File: src/rtl/dp_pkg.sv
// Shared parameters and state encoding for the DP feed controller.
package dp_pkg;

  localparam int unsigned BP_W   = 2;
  localparam int unsigned N      = 64;
  localparam int unsigned LOG_N  = 6;
  localparam int unsigned TLEN_W = 16;
  localparam int unsigned SLEN_W = LOG_N + 1;

  localparam logic [2:0] StIdle    = 3'd0;
  localparam logic [2:0] StLoadS   = 3'd1;
  localparam logic [2:0] StSync    = 3'd2;
  localparam logic [2:0] StStreamT = 3'd3;
  localparam logic [2:0] StDrain   = 3'd4;

endpackage

File: src/rtl/dp_beat_counter.sv
// Beat counter with synchronous clear, enable and terminal-count compare.
module dp_beat_counter #(
  parameter int unsigned Width = 8
) (
  input  logic             clk,
  input  logic             reset_i,
  input  logic             clr_i,
  input  logic             en_i,
  input  logic [Width-1:0] last_i,
  output logic             tc_o
);

  logic [Width-1:0] cnt_q, cnt_d;

  // Clear has priority over counting.
  always_comb begin
    cnt_d = cnt_q;
    if (clr_i) begin
      cnt_d = '0;
    end else if (en_i) begin
      cnt_d = cnt_q + Width'(1);
    end
  end

  // Count register.
  always_ff @(posedge clk or negedge reset_i) begin
    if (!reset_i) begin
      cnt_q <= '0;
    end else begin
      cnt_q <= cnt_d;
    end
  end

  // High while the current beat is the last one of the phase.
  assign tc_o = (cnt_q == last_i);

endmodule

File: src/rtl/dp_feed_ctrl.sv
// Job sequencer feeding query and target bases into the DP systolic array.
module dp_feed_ctrl
  import dp_pkg::*;
(
  input  logic              clk,
  input  logic              reset_i,
  input  logic              job_start,
  input  logic [SLEN_W-1:0] job_s_len,
  input  logic [TLEN_W-1:0] job_t_len,
  output logic              job_ready,
  output logic              job_done,
  output logic              job_err,
  input  logic              abort,
  input  logic [BP_W-1:0]   bp_data,
  input  logic              bp_valid,
  output logic              bp_ready,
  output logic [BP_W-1:0]   S,
  output logic              s_update,
  output logic [LOG_N-1:0]  PE_end,
  output logic              new_seq,
  output logic [BP_W-1:0]   T,
  output logic              valid,
  input  logic              busy,
  output logic              ack,
  input  logic              tb_busy
);

  logic [2:0]        state_q, state_d;
  logic [TLEN_W-1:0] t_len_q, t_len_d;
  logic [LOG_N-1:0]  pe_end_q, pe_end_d;
  logic [BP_W-1:0]   s_q, s_d, t_q, t_d;
  logic              s_update_q, s_update_d, valid_q, valid_d;
  logic              new_seq_q, new_seq_d, ack_q, ack_d;
  logic              job_done_q, job_done_d, job_err_q, job_err_d;
  logic              beat;
  logic              s_clr, s_en, s_tc, t_clr, t_en, t_tc;

  // Stream ready depends only on phase and, for the target, on DP backpressure.
  always_comb begin
    bp_ready = 1'b0;
    unique case (state_q)
      StLoadS:   bp_ready = 1'b1;
      StStreamT: bp_ready = ~busy;
      default:   bp_ready = 1'b0;
    endcase
  end

  assign beat = bp_valid & bp_ready;

  // Next-state and output-register logic; abort overrides everything.
  always_comb begin
    state_d    = state_q;
    t_len_d    = t_len_q;
    pe_end_d   = pe_end_q;
    s_d        = s_q;
    t_d        = t_q;
    s_update_d = 1'b0;
    valid_d    = 1'b0;
    new_seq_d  = 1'b0;
    ack_d      = 1'b0;
    job_done_d = 1'b0;
    job_err_d  = 1'b0;
    s_clr      = 1'b0;
    s_en       = 1'b0;
    t_clr      = 1'b0;
    t_en       = 1'b0;
    if (abort) begin
      state_d = StIdle;
      s_clr   = 1'b1;
      t_clr   = 1'b1;
    end else begin
      unique case (state_q)
        StIdle: begin
          s_clr = 1'b1;
          t_clr = 1'b1;
          if (job_start) begin
            t_len_d  = job_t_len;
            pe_end_d = LOG_N'(job_s_len - SLEN_W'(1));
            if (job_s_len == '0 || job_s_len > SLEN_W'(N)) begin
              job_err_d = 1'b1;
            end else begin
              state_d = StLoadS;
            end
          end
        end
        StLoadS: begin
          if (beat) begin
            s_d        = bp_data;
            s_update_d = 1'b1;
            s_en       = 1'b1;
            if (s_tc) state_d = StSync;
          end
        end
        StSync: begin
          // Traceback must be idle before the DP ping-pong buffers swap.
          if (!tb_busy) begin
            new_seq_d = 1'b1;
            state_d   = (t_len_q == '0) ? StDrain : StStreamT;
          end
        end
        StStreamT: begin
          if (beat) begin
            t_d     = bp_data;
            valid_d = 1'b1;
            t_en    = 1'b1;
            if (t_tc) state_d = StDrain;
          end
        end
        StDrain: begin
          if (!busy && !valid_q) begin
            ack_d      = 1'b1;
            job_done_d = 1'b1;
            state_d    = StIdle;
          end
        end
        default: state_d = StIdle;
      endcase
    end
  end

  // State and registered outputs.
  always_ff @(posedge clk or negedge reset_i) begin
    if (!reset_i) begin
      state_q    <= StIdle;
      t_len_q    <= '0;
      pe_end_q   <= '0;
      s_q        <= '0;
      t_q        <= '0;
      s_update_q <= 1'b0;
      valid_q    <= 1'b0;
      new_seq_q  <= 1'b0;
      ack_q      <= 1'b0;
      job_done_q <= 1'b0;
      job_err_q  <= 1'b0;
    end else begin
      state_q    <= state_d;
      t_len_q    <= t_len_d;
      pe_end_q   <= pe_end_d;
      s_q        <= s_d;
      t_q        <= t_d;
      s_update_q <= s_update_d;
      valid_q    <= valid_d;
      new_seq_q  <= new_seq_d;
      ack_q      <= ack_d;
      job_done_q <= job_done_d;
      job_err_q  <= job_err_d;
    end
  end

  dp_beat_counter #(
    .Width (LOG_N)
  ) u_s_cnt (
    .clk     (clk),
    .reset_i (reset_i),
    .clr_i   (s_clr),
    .en_i    (s_en),
    .last_i  (pe_end_q),
    .tc_o    (s_tc)
  );

  // Only reached with t_len >= 1, so t_len-1 never underflows here.
  dp_beat_counter #(
    .Width (TLEN_W)
  ) u_t_cnt (
    .clk     (clk),
    .reset_i (reset_i),
    .clr_i   (t_clr),
    .en_i    (t_en),
    .last_i  (t_len_q - TLEN_W'(1)),
    .tc_o    (t_tc)
  );

  assign job_ready = (state_q == StIdle);
  assign job_done  = job_done_q;
  assign job_err   = job_err_q;
  assign S         = s_q;
  assign s_update  = s_update_q;
  assign PE_end    = pe_end_q;
  assign new_seq   = new_seq_q;
  assign T         = t_q;
  assign valid     = valid_q;
  assign ack       = ack_q;

endmodule

File: config.mk
export PLATFORM = ihp-sg13g2
export DESIGN_NAME = dp_feed_ctrl
export DESIGN_NICKNAME = d
export VERILOG_FILES = /design/src/rtl/dp_pkg.sv /design/src/rtl/dp_beat_counter.sv /design/src/rtl/dp_feed_ctrl.sv
export SDC_FILE = /design/constraint.sdc
export NUM_CORES = 1
export LEC_CHECK = 0
export ABC_AREA = 1
export BUFFER_PORTS_ARGS = -buffer_cell sg13g2_buf_2
export CAP_MARGIN = 20
export CORE_UTILIZATION = 51
export DETAILED_ROUTE_END_ITERATION = 12
export PLACE_DENSITY = 0.82
export SYNTH_ARGS = -nofsm -noshare
export SYNTH_HDL_FRONTEND = slang
export SYNTH_HIERARCHICAL = 1
export SYNTH_SLANG_ARGS = --single-unit
File: constraint.sdc
create_clock -name clk -period 2.17 [get_ports clk]
set_input_delay 0.3255 -clock clk [delete_from_list [all_inputs] [get_ports clk]]
set_output_delay 0.3255 -clock clk [all_outputs]
set_load 0.02 [all_outputs]
* Word-level counts from Yosys, hierarchy flattened *
Index checks and enable logic that the tools add are counted.

storage, ports and cells
  input port bits = 32
  output and inout port bits = 18
  flip-flop bits (word level) = 56
  logic and storage cells = 80

operators by class
  magnitude comparators = 1
  reduce and logical (&&, ||, !) cells = 13
  equal/unequal tests = 14
  multiplexer cells = 33
  bitwise gates (word level) = 3
  add/subtract/negate cells = 4

operators with widths
  operator                                            count
  two-way mux 16 bit                                  2
  two-way mux 3 bit                                   10
  != test 3 bit, second input constant                7
  two-way mux 1 bit                                   17
  adder 16 x 1 -> 16 bit, second input constant       1
  == test 16 bit                                      1
  zero test 16 bit                                    1
  subtractor 16 x 1 -> 16 bit, second input constant  1
  case mux 3 bit (5 select lines)                     1
  two-way mux 6 bit                                   2
  AND reduction 3 bit                                 3
  AND reduction 8 bit                                 1
  > comparator 7 bit, second input constant           1
  zero test 7 bit                                     1
  adder 6 x 1 -> 6 bit, second input constant         1
  == test 3 x 2 -> 1 bit, second input constant       2
  == test 6 bit                                       1
  subtractor 6 x 1 -> 6 bit, second input constant    1
  nonzero test 2 bit                                  2
  == test 3 x 1 -> 1 bit, second input constant       1
  == test 3 bit, second input constant                1
  zero test 3 bit                                     1
  != test 3 x 2 -> 1 bit, second input constant       1
  zero test 1 bit                                     2
  5 further kinds                                     6

* Logic depth before layout (Yosys ltp) *
Gate-level depths: netlist of run 1.

  word-level depth = 8
  depth in mapped cells = 19
  depth with buffers taken out = 19

* Modules after synthesis *
The synthesis of run 1 kept the hierarchy.

modules (own cells, without submodules)
  module                      cells each  area each (µm²)  sequential area each (µm²)  times used
  dp_feed_ctrl                187         3079.0           1665.6                      1
  dp_beat_counter at u_t_cnt  106         1627.5           783.8                       1
  dp_beat_counter at u_s_cnt  41          622.3            293.9                       1

* Least setup slack after synthesis of run 1 *
No wires, ideal clock.

  path type = register to register
  from = reg t_len_q[0]
  to = reg state_q[2]
  cell stages (with the launch flop) = 20
  required time = 2.048 ns
  setup slack = -0.040 ns
  path buffers = 0
  library setup time = 0.122 ns
  arrival = 2.087 ns
  clock period less this slack = 2.210 ns
  cells stage by stage = dfrbpq_1 nor2_2 nand3_1 nor3_2 nand3_1 nor3_2 nand3_1 o21ai_1 nand2b_1 xor2_1 nor4_1 nand4_1 nor4_1 inv_1 o21ai_1 nand3_1 nand2b_1 inv_1 nor2_1 a21oi_1

between the ends
  elaborated cells between the ends (all ways) = 9
  classes of those cells = 1 x add/sub; 2 x eq/ne; 4 x mux; 2 x reduce/logical

RTL lines
  element                        RTL line               source
  from (decl)                    dp_feed_ctrl.sv:29     logic [TLEN_W-1:0] t_len_q, t_len_d;
  from (signal assigned)         dp_feed_ctrl.sv:137    t_len_q <= t_len_d;
  subtractor 16 x 1 -> 16 bit    dp_feed_ctrl.sv:169    .last_i (t_len_q - TLEN_W'(1)),
  == test 16 bit                 dp_beat_counter.sv:35  assign tc_o = (cnt_q == last_i);
  net t_tc                       dp_feed_ctrl.sv:36     logic s_clr, s_en, s_tc, t_clr, t_en, t_tc;
  != test 3 bit (no line)        n/a
  AND reduction 8 bit (no line)  n/a
  to (signal assigned)           dp_feed_ctrl.sv:124    state_q <= StIdle;
  to (signal assigned)           dp_feed_ctrl.sv:136    state_q <= state_d;
  to (decl)                      dp_feed_ctrl.sv:28     logic [2:0] state_q, state_d;

The timed path passes the listed nets, and every way through them passes these cells. The select of a mux whose other input is x is not followed.
A chain may end at the register's enable or synchronous reset.

* Worst setup path in the final report of run 1 *
Ends and elaborated chain as after synthesis.

==> summary.md, run 1 <==
| Metric | Value |
|---|---|
| Worst-path maximum fanout | `3` |
| Vias | `2419` |
| Most frequent cells in the layout | `dfrbpq_1 (54), nor2_1 (54), buf_2 (51)` |
| Dpl cells | `406` |
| Fin crit period | `2.28 ns` |
| Worst Skew | `0.00712 ns` |
| Fill count | `498` |
| Total grt overflow | `0` |
| R2R setup slack | `-0.11 ns` |
| Die ar. | `18800 um^2` |
| Metal3 Use GR | `9.77%` |
| Synthesized area per cell | `16.0 um^2` |
| Core Area | `10000 um^2` |
| Maximum VDD drop | `0.00446 V` |
| Worst skew pair latency | `0.23 ns` |
| Register Area | `2750 um^2` |
| Die Y | `137 um` |
| Inserted Diodes | `0` |
| Yosys warns | `5` |
| Area of the multi-input gates | `2360 um^2` |
| Cells after Synth | `334` |
| Stages on worst setup path | `19` |
| Syn Nets | `366` |
| WS Path Type | `reg2reg` |
| PwrDens | `497 nW/um^2` |
| Flop and latch count out of synthesis | `56` |
| Final setup violation count | `3` |
| Outcome | `complete, but fails checks` |
| TAP cells | `0` |
| Initial Util | `53.3%` |
| GPL Wtd Cong | `0.510` |
| Die X | `137 um` |
| Routed WL | `9270 um` |
| H-tree depth | `3` |
| Post-DRT Antenna Nets | `0` |
| Initial antenna violation count | `0` |
| Sequential area share after synthesis | `51.5%` |
| Dpl hpwl | `7570 um` |
| Worst r2r src | `t_len_q[0]` |
| CP required | `2.29 ns` |
| Final worst slack | `-0.108 ns` |
| Final #Nets | `457` |
| RSZ-0062 raised after global routing | `yes` |
| Clock Path Buffers | `2` |
| Busiest grt layer | `Metal2` |
| Slowest stage delay, CP | `0.19 ns` |
| DRC Markers | `0` |
| CP Capture Type | `flip-flop` |
| Leak Pwr | `0.273 uW` |
| Slowest cell on crit path | `dfrbpq_2` |
| DRT Pass-1 Iters | `4` |
| Share of cells above drive strength 1 | `19.3%` |
| Yosys cell types | `27` |
| CP delay by family, top | `simple AND/OR/NAND/NOR gates` |
| Slew @ Worst Pin | `0.302 ns` |
| Max-fanout violation count | `0` |
| Fin cells | `430` |
| Metal4 usage | `0.0979%` |
| CP endpoint | `state_q[2]` |
| Final Hold Slack | `0.225 ns` |
| # hold bufs at CTS | `0` |
| Crit path top cell by count | `nand3_1` |
| Clk slew on worst S/H paths | `0.05 ns` |
| Clk Tree Root Cell | `buf_4` |
| CP startpoint kind | `flip-flop` |
| Via density per instance | `5.63` |
| Worst slew margin relative to its limit | `87.9%` |
| Routed length per instance | `21.6 um` |
| Total GRT Usage | `7.01%` |
| Max Cap Viol | `0` |
| CP Cell Sequence | `nor2_2, nand3_1, nor3_2, nand3_1, nor3_2, nand3_1, buf_1, o21ai_1, nand2b_1, xor2_1, nor4_2, nand4_1, nor4_1, inv_1, o21ai_1, nand3_1, nand2b_2, nor2_1, a21oi_1` |
| Pwr Total | `3090 uW` |
| Port Buffers | `49` |
| Reg2Reg Depth | `19` |
| # rows | `26` |
| Final critical-path share of the clock period | `105%` |
| Final Max Slew Viols | `0` |
| Crit path arrival time | `2.40 ns` |
| First-pass GRT wire length | `15100 um` |
| TritonCTS buffer count | `9` |
| Crit path from | `t_len_q[0]` |
| Worst R2R End | `state_q[2]` |
| Drt first-iter violations | `128` |
| Largest net degree at the start of global routing | `9` |
| Path category of the worst min-delay check | `in2reg` |
| Failing checks | `setup timing` |
| Clock sinks | `56` |
| Crit path buf inv count | `2` |
| Area Overhead vs Synth | `16.5%` |
| Max frequency | `439 MHz` |
| Final Hold Viols | `0` |
| Vias in the first global route | `2397` |
| Post-Synthesis Cell Area | `5330 um^2` |
| Routing usage on Metal2 | `19.4%` |
| CTS tree | `built` |
| IO Pins | `50` |
-- final cells by class --
| type | instances | area share, % |
|---|---|---|
| Clock buffer | 16 | 2.92 |
| Sequential cell | 56 | 44.2 |
| Inverter | 36 | 3.27 |
| Timing Repair Buffer | 86 | 11.5 |
| Multi-Input combinational cell | 236 | 38.0 |
-- how the worst min path moves through the flow --
| stage | depth (start not counted) | from | to |
|---|---|---|---|
| floorplan | 2 | u_t_cnt/cnt_q[12] | u_t_cnt/cnt_q[12] |
| global placement | 2 | S[0] | S[0] |
| detailed placement | 2 | S[0] | S[0] |
| CTS | 2 | tb_busy | new_seq |
| global route | 2 | tb_busy | new_seq |
| finish | 2 | tb_busy | new_seq |
-- logic make-up (layout without fill, tap and decap cells) --
family / count (synthesis) / count (layout) / synth area share (%)
AO/OA/AOI/OAI: 41 / 41 / 7.25
buffers and inverters: 42 / 138 / 4.60
multiplexers: 6 / 6 / 2.04
XOR/XNOR: 34 / 34 / 9.26
AND/OR/NAND/NOR: 155 / 155 / 25.4
flip-flops: 56 / 56 / 51.5
-- routing by layer --
layer	wire length, um	part of all wire, %
Metal2	5200	56
Metal3	3740	40
Metal4	327	3.5
Metal5	0	0
-- where the power goes --
part | internal [uW] | switching (uW)
Sequential | 1740 | 119
Combinational | 363 | 468
Clock | 189 | 212
Total | 2290 | 799
-- sequential cells by signal, summed over array words and instances, names as in the netlist, 2 cells and up --
name and cells:
S 2, t_len_q 16, u_t_cnt/cnt_q 16, PE_end 6, T 2, state_q 3, u_s_cnt/cnt_q 6
-- worst register-to-register path, delay by kind of cell, from the launching register on --
family                    cells  stage delay, ns
AOI/OAI and AO/OA             3            0.27
DFF                           1            0.19
buffers and inverters         2            0.15
xor gates and xnor gates      1            0.12
and+or+nand+nor              13            1.41
-- synthesized netlist by cell type, drive strengths merged --
cell type | number | area share (%)
o21ai | 12 | 2.0
nor4 | 4 | 0.82
nor2 | 58 | 8.1
buf | 6 | 0.82
or3 | 1 | 0.24
nand3 | 12 | 2.0
a21o | 4 | 0.95
nor2b | 8 | 1.6
mux2 | 6 | 2.0
xor2 | 16 | 4.4
inv | 36 | 3.8
dfrbpq | 56 | 51
nand2 | 29 | 4.2
nor3 | 26 | 5.1
xnor2 | 18 | 4.9
nand2b | 6 | 1.1
and2 | 3 | 0.51
a21oi | 25 | 4.3
nand4 | 4 | 0.82
or2 | 2 | 0.34
nand3b | 2 | 0.48
-- what timing repair did --
item / 4_1_cts / 5_1_grt
setup buffers: 7 / 1
resized for setup: 5 / 1
endpoints found under the setup margin: 3 / 5
cloned: 0 / 0
pin swaps: 3 / 3
-- metrics by stage --
step	area, um^2	setup slack, ns	utilization, %	setup TNS (ns)
floorplan	5330	-0.0323	-	-0.0860
global placement	5940	0.0346	59.4	0
detailed placement	5940	-0.110	59.4	-0.300
CTS	6200	-0.0830	62.0	-0.234
global route	6210	-0.298	62.1	-0.909
finish	6210	-0.108	62.1	-0.311
(Power assumes the default switching activity.)
==> inputs of run 2 (changes only) <==
CORE_UTILIZATION = 52   (was 51)
PLACE_DENSITY = 0.83   (was 0.82)
SYNTH_HIERARCHICAL = not set   (was 1)
==> run 2 against run 1 <==
Effect of this change:
- the run now ends clean
- sequential power hardly changed
- sequential share of layout area grew 0.071 points
- clock-buffer cell count fell by 7
- critical path type unchanged
- critical endpoint unchanged
- largest power group unchanged
==> summary.md, run 2 <==
| Metric | Value |
|---|---|
| Slew @ Worst Pin | `0.407 ns` |
| CP Cell Sequence | `nor2_2, nand4_1, nor3_2, nand4_1, nor2b_2, nand3_1, nand2_1, nand2_1, nand2_1, nor2b_1, nand3_1, nand2_2, nand2_2, nand2_1, nand2_1` |
| Area contributors post-synth | `dfrbpq_1 (50%), nand2_1 (11%), nor2_1 (7.2%)` |
| Biggest regs | `t_len_q: 16 flops, u_t_cnt.cnt_q: 16 flops` |
| Routed length per instance | `20.9 um` |
| TritonCTS buffer count | `9` |
| Worst hold path stage count | `2` |
| Max-fanout violation count | `0` |
| TAP cells | `0` |
| Final Hold Viols | `0` |
| CTS tree | `built` |
| Dpl hpwl | `7810 um` |
| Worst-path maximum fanout | `6` |
| CP delay by family, top | `simple AND/OR/NAND/NOR gates` |
| DRC Markers | `0` |
| Util after Layout | `61.3%` |
| Worst Skew | `0.00341 ns` |
| RSZ-0062 raised after global routing | `no` |
| CP required | `2.29 ns` |
| Fill count | `526` |
| Stages on worst setup path | `15` |
| Final setup violation count | `0` |
| # hold bufs at CTS | `0` |
| Max Cap Viol | `0` |
| Slowest cell on crit path | `dfrbpq_1` |
| Total GRT Usage | `7.36%` |
| Reg2Reg Depth | `15` |
| Net Sw Power | `848 uW` |
| Inserted Diodes | `0` |
| Initial Util | `54.8%` |
| Synth area leader | `dfrbpq_1` |
| Initial antenna violation count | `0` |
| Clk Tree Root Cell | `buf_4` |
| Total grt overflow | `0` |
| Max frequency | `538 MHz` |
| DRT Pass-1 Iters | `4` |
| Vias in the first global route | `2754` |
| Clock sinks | `56` |
| Flop and latch count out of synthesis | `56` |
| Routed WL | `9800 um` |
| Switch share | `27.5%` |
| Die ar. | `19100 um^2` |
| Comb power frac | `27.9%` |
| Most frequent cell after synthesis | `nand2_1` |
| H-tree depth | `3` |
| Clock power frac | `11.9%` |
| Share of cells above drive strength 1 | `15.4%` |
| Worst slew margin relative to its limit | `83.8%` |
| Maximum VDD drop | `0.00493 V` |
| Crit path top cell by count | `nand2_1` |
| Setup TNS | `0 ns` |
| Syn Nets | `429` |
| Cells after Synth | `397` |
| Via density per instance | `5.79` |
| Clock Path Buffers | `2` |
| Synth cell count leaders | `nand2_1 (86), dfrbpq_1 (56), inv_1 (55), nor2_1 (55), nor3_1 (27)` |
| Drt first-iter violations | `222` |
| Outcome | `complete, no violations` |
| CP startpoint kind | `flip-flop` |
| Int Pwr | `2240 uW` |
| Die Y | `138 um` |
| First-pass GRT wire length | `16400 um` |
| Path category of the worst min-delay check | `in2reg` |
| Yosys top cell area share | `49.6%` |
| Synthesized area per cell | `13.9 um^2` |
| Commonest non-fill, non-tap cell in the layout | `nand2_1` |
| Sequential area share after synthesis | `49.6%` |
| Post-DRT Antenna Nets | `0` |
| Ys flop type | `dfrbpq_1` |
| Port Buffers | `49` |
| CP Capture Type | `flip-flop` |
| PwrDens | `498 nW/um^2` |
| Die X | `138 um` |
| Crit path arrival time | `1.98 ns` |
| Core Area | `10100 um^2` |
| Area Overhead vs Synth | `11.8%` |
| Worst skew pair latency | `0.23 ns` |
| Fin crit period | `1.86 ns` |
| Vias | `2709` |
| IO Pins | `50` |
| Final critical-path share of the clock period | `85.7%` |
| GPL Wtd Cong | `0.533` |
| Largest net degree at the start of global routing | `9` |
| Slowest stage delay, CP | `0.20 ns` |
| Post-Synthesis Cell Area | `5540 um^2` |
| Clk slew on worst S/H paths | `0.05 ns` |
| WS Path Type | `reg2reg` |
| Final Max Slew Viols | `0` |
| # rows | `26` |
| Yosys cell types | `29` |
| Most frequent cells in the layout | `nand2_1 (86), dfrbpq_1 (56), inv_1 (55), nor2_1 (55), buf_2 (50)` |
| Final #Nets | `502` |
| Leak Pwr | `0.273 uW` |
| Yosys warns | `1` |
| Crit path buf inv count | `0` |
| Part of the power in registers | `60.1%` |
## run 2: changes by cell type after synthesis, sizes merged, moves of 3 or more
cell | previous run | this run
o21ai | 12 | 25
inv | 36 | 58
mux2 | 6 | 2
nand3 | 12 | 19
nor4 | 4 | 1
xor2 | 16 | 2
a21oi | 25 | 13
nand2 | 29 | 88
xnor2 | 18 | 11
## run 2: layout make-up
type / count / area [um^2] / area share, %
inverters: 58 / 321 / 5.19
repair buffers: 70 / 599 / 9.67
multi-input cells: 275 / 2400 / 38.7
clock buffers: 9 / 131 / 2.11
flip-flops and latches: 56 / 2740 / 44.3
## run 2: power groups by stage
stage	clock, uW	combinational (uW)	sequential (uW)
finish	368	862	1860
global route	415	968	1880
CTS	376	861	1860
detailed placement	0	858	1870
global placement	0	836	1870
floorplan	0	574	1890
## run 2: cell families (layout without fill, tap and decap cells)
family | after synthesis | count (layout) | synth area share, %
muxes | 2 | 2 | 0.656
buffers and inverters | 66 | 137 | 7.15
and+or+nand+nor | 217 | 217 | 31.9
xor gates and xnor gates | 13 | 13 | 3.41
AOI/OAI and AO/OA | 43 | 43 | 7.34
DFF | 56 | 56 | 49.6
## run 2: worst paths after layout
kind | start | endpoint | slack [ns]
max | t_len_q[1] | state_q[2] | 0.31
min | tb_busy | new_seq | 0.24
max reg2reg | t_len_q[1] | state_q[2] | 0.31
min reg2reg | u_s_cnt.cnt_q[5] | u_s_cnt.cnt_q[5] | 0.29
max in group asynchronous | reset_i | u_t_cnt.cnt_q[9] | 1.30
min in group asynchronous | reset_i | PE_end[4] | 0.33
## run 2: per-layer routing
layer   vias to the layer above  global-route usage (%)  wire [um]
Metal3                       67                    10.1       3980
Metal5                        -                       0          0
Metal2                     1195                    20.5       5480
Metal4                        0                   0.195        344
Metal1                     1447                       -          -
## run 2: stage by stage
stage	hold slack, ns	worst slack [ns]	instance area, um^2	power (uW)	instances
detailed placement	0.282	0.247	6050	2730	458
finish	0.236	0.311	6190	3080	468
global placement	0.277	0.345	6050	2700	458
CTS	0.224	0.237	6180	3090	467
floorplan	0.261	0.440	5540	2470	397
global route	0.206	0.0841	6190	3260	468
## run 2: timing repair
item / CTS / global route
setup buffers: 0 / 1
setup endpoints to repair: 0 / 1
resized for setup: 0 / 0
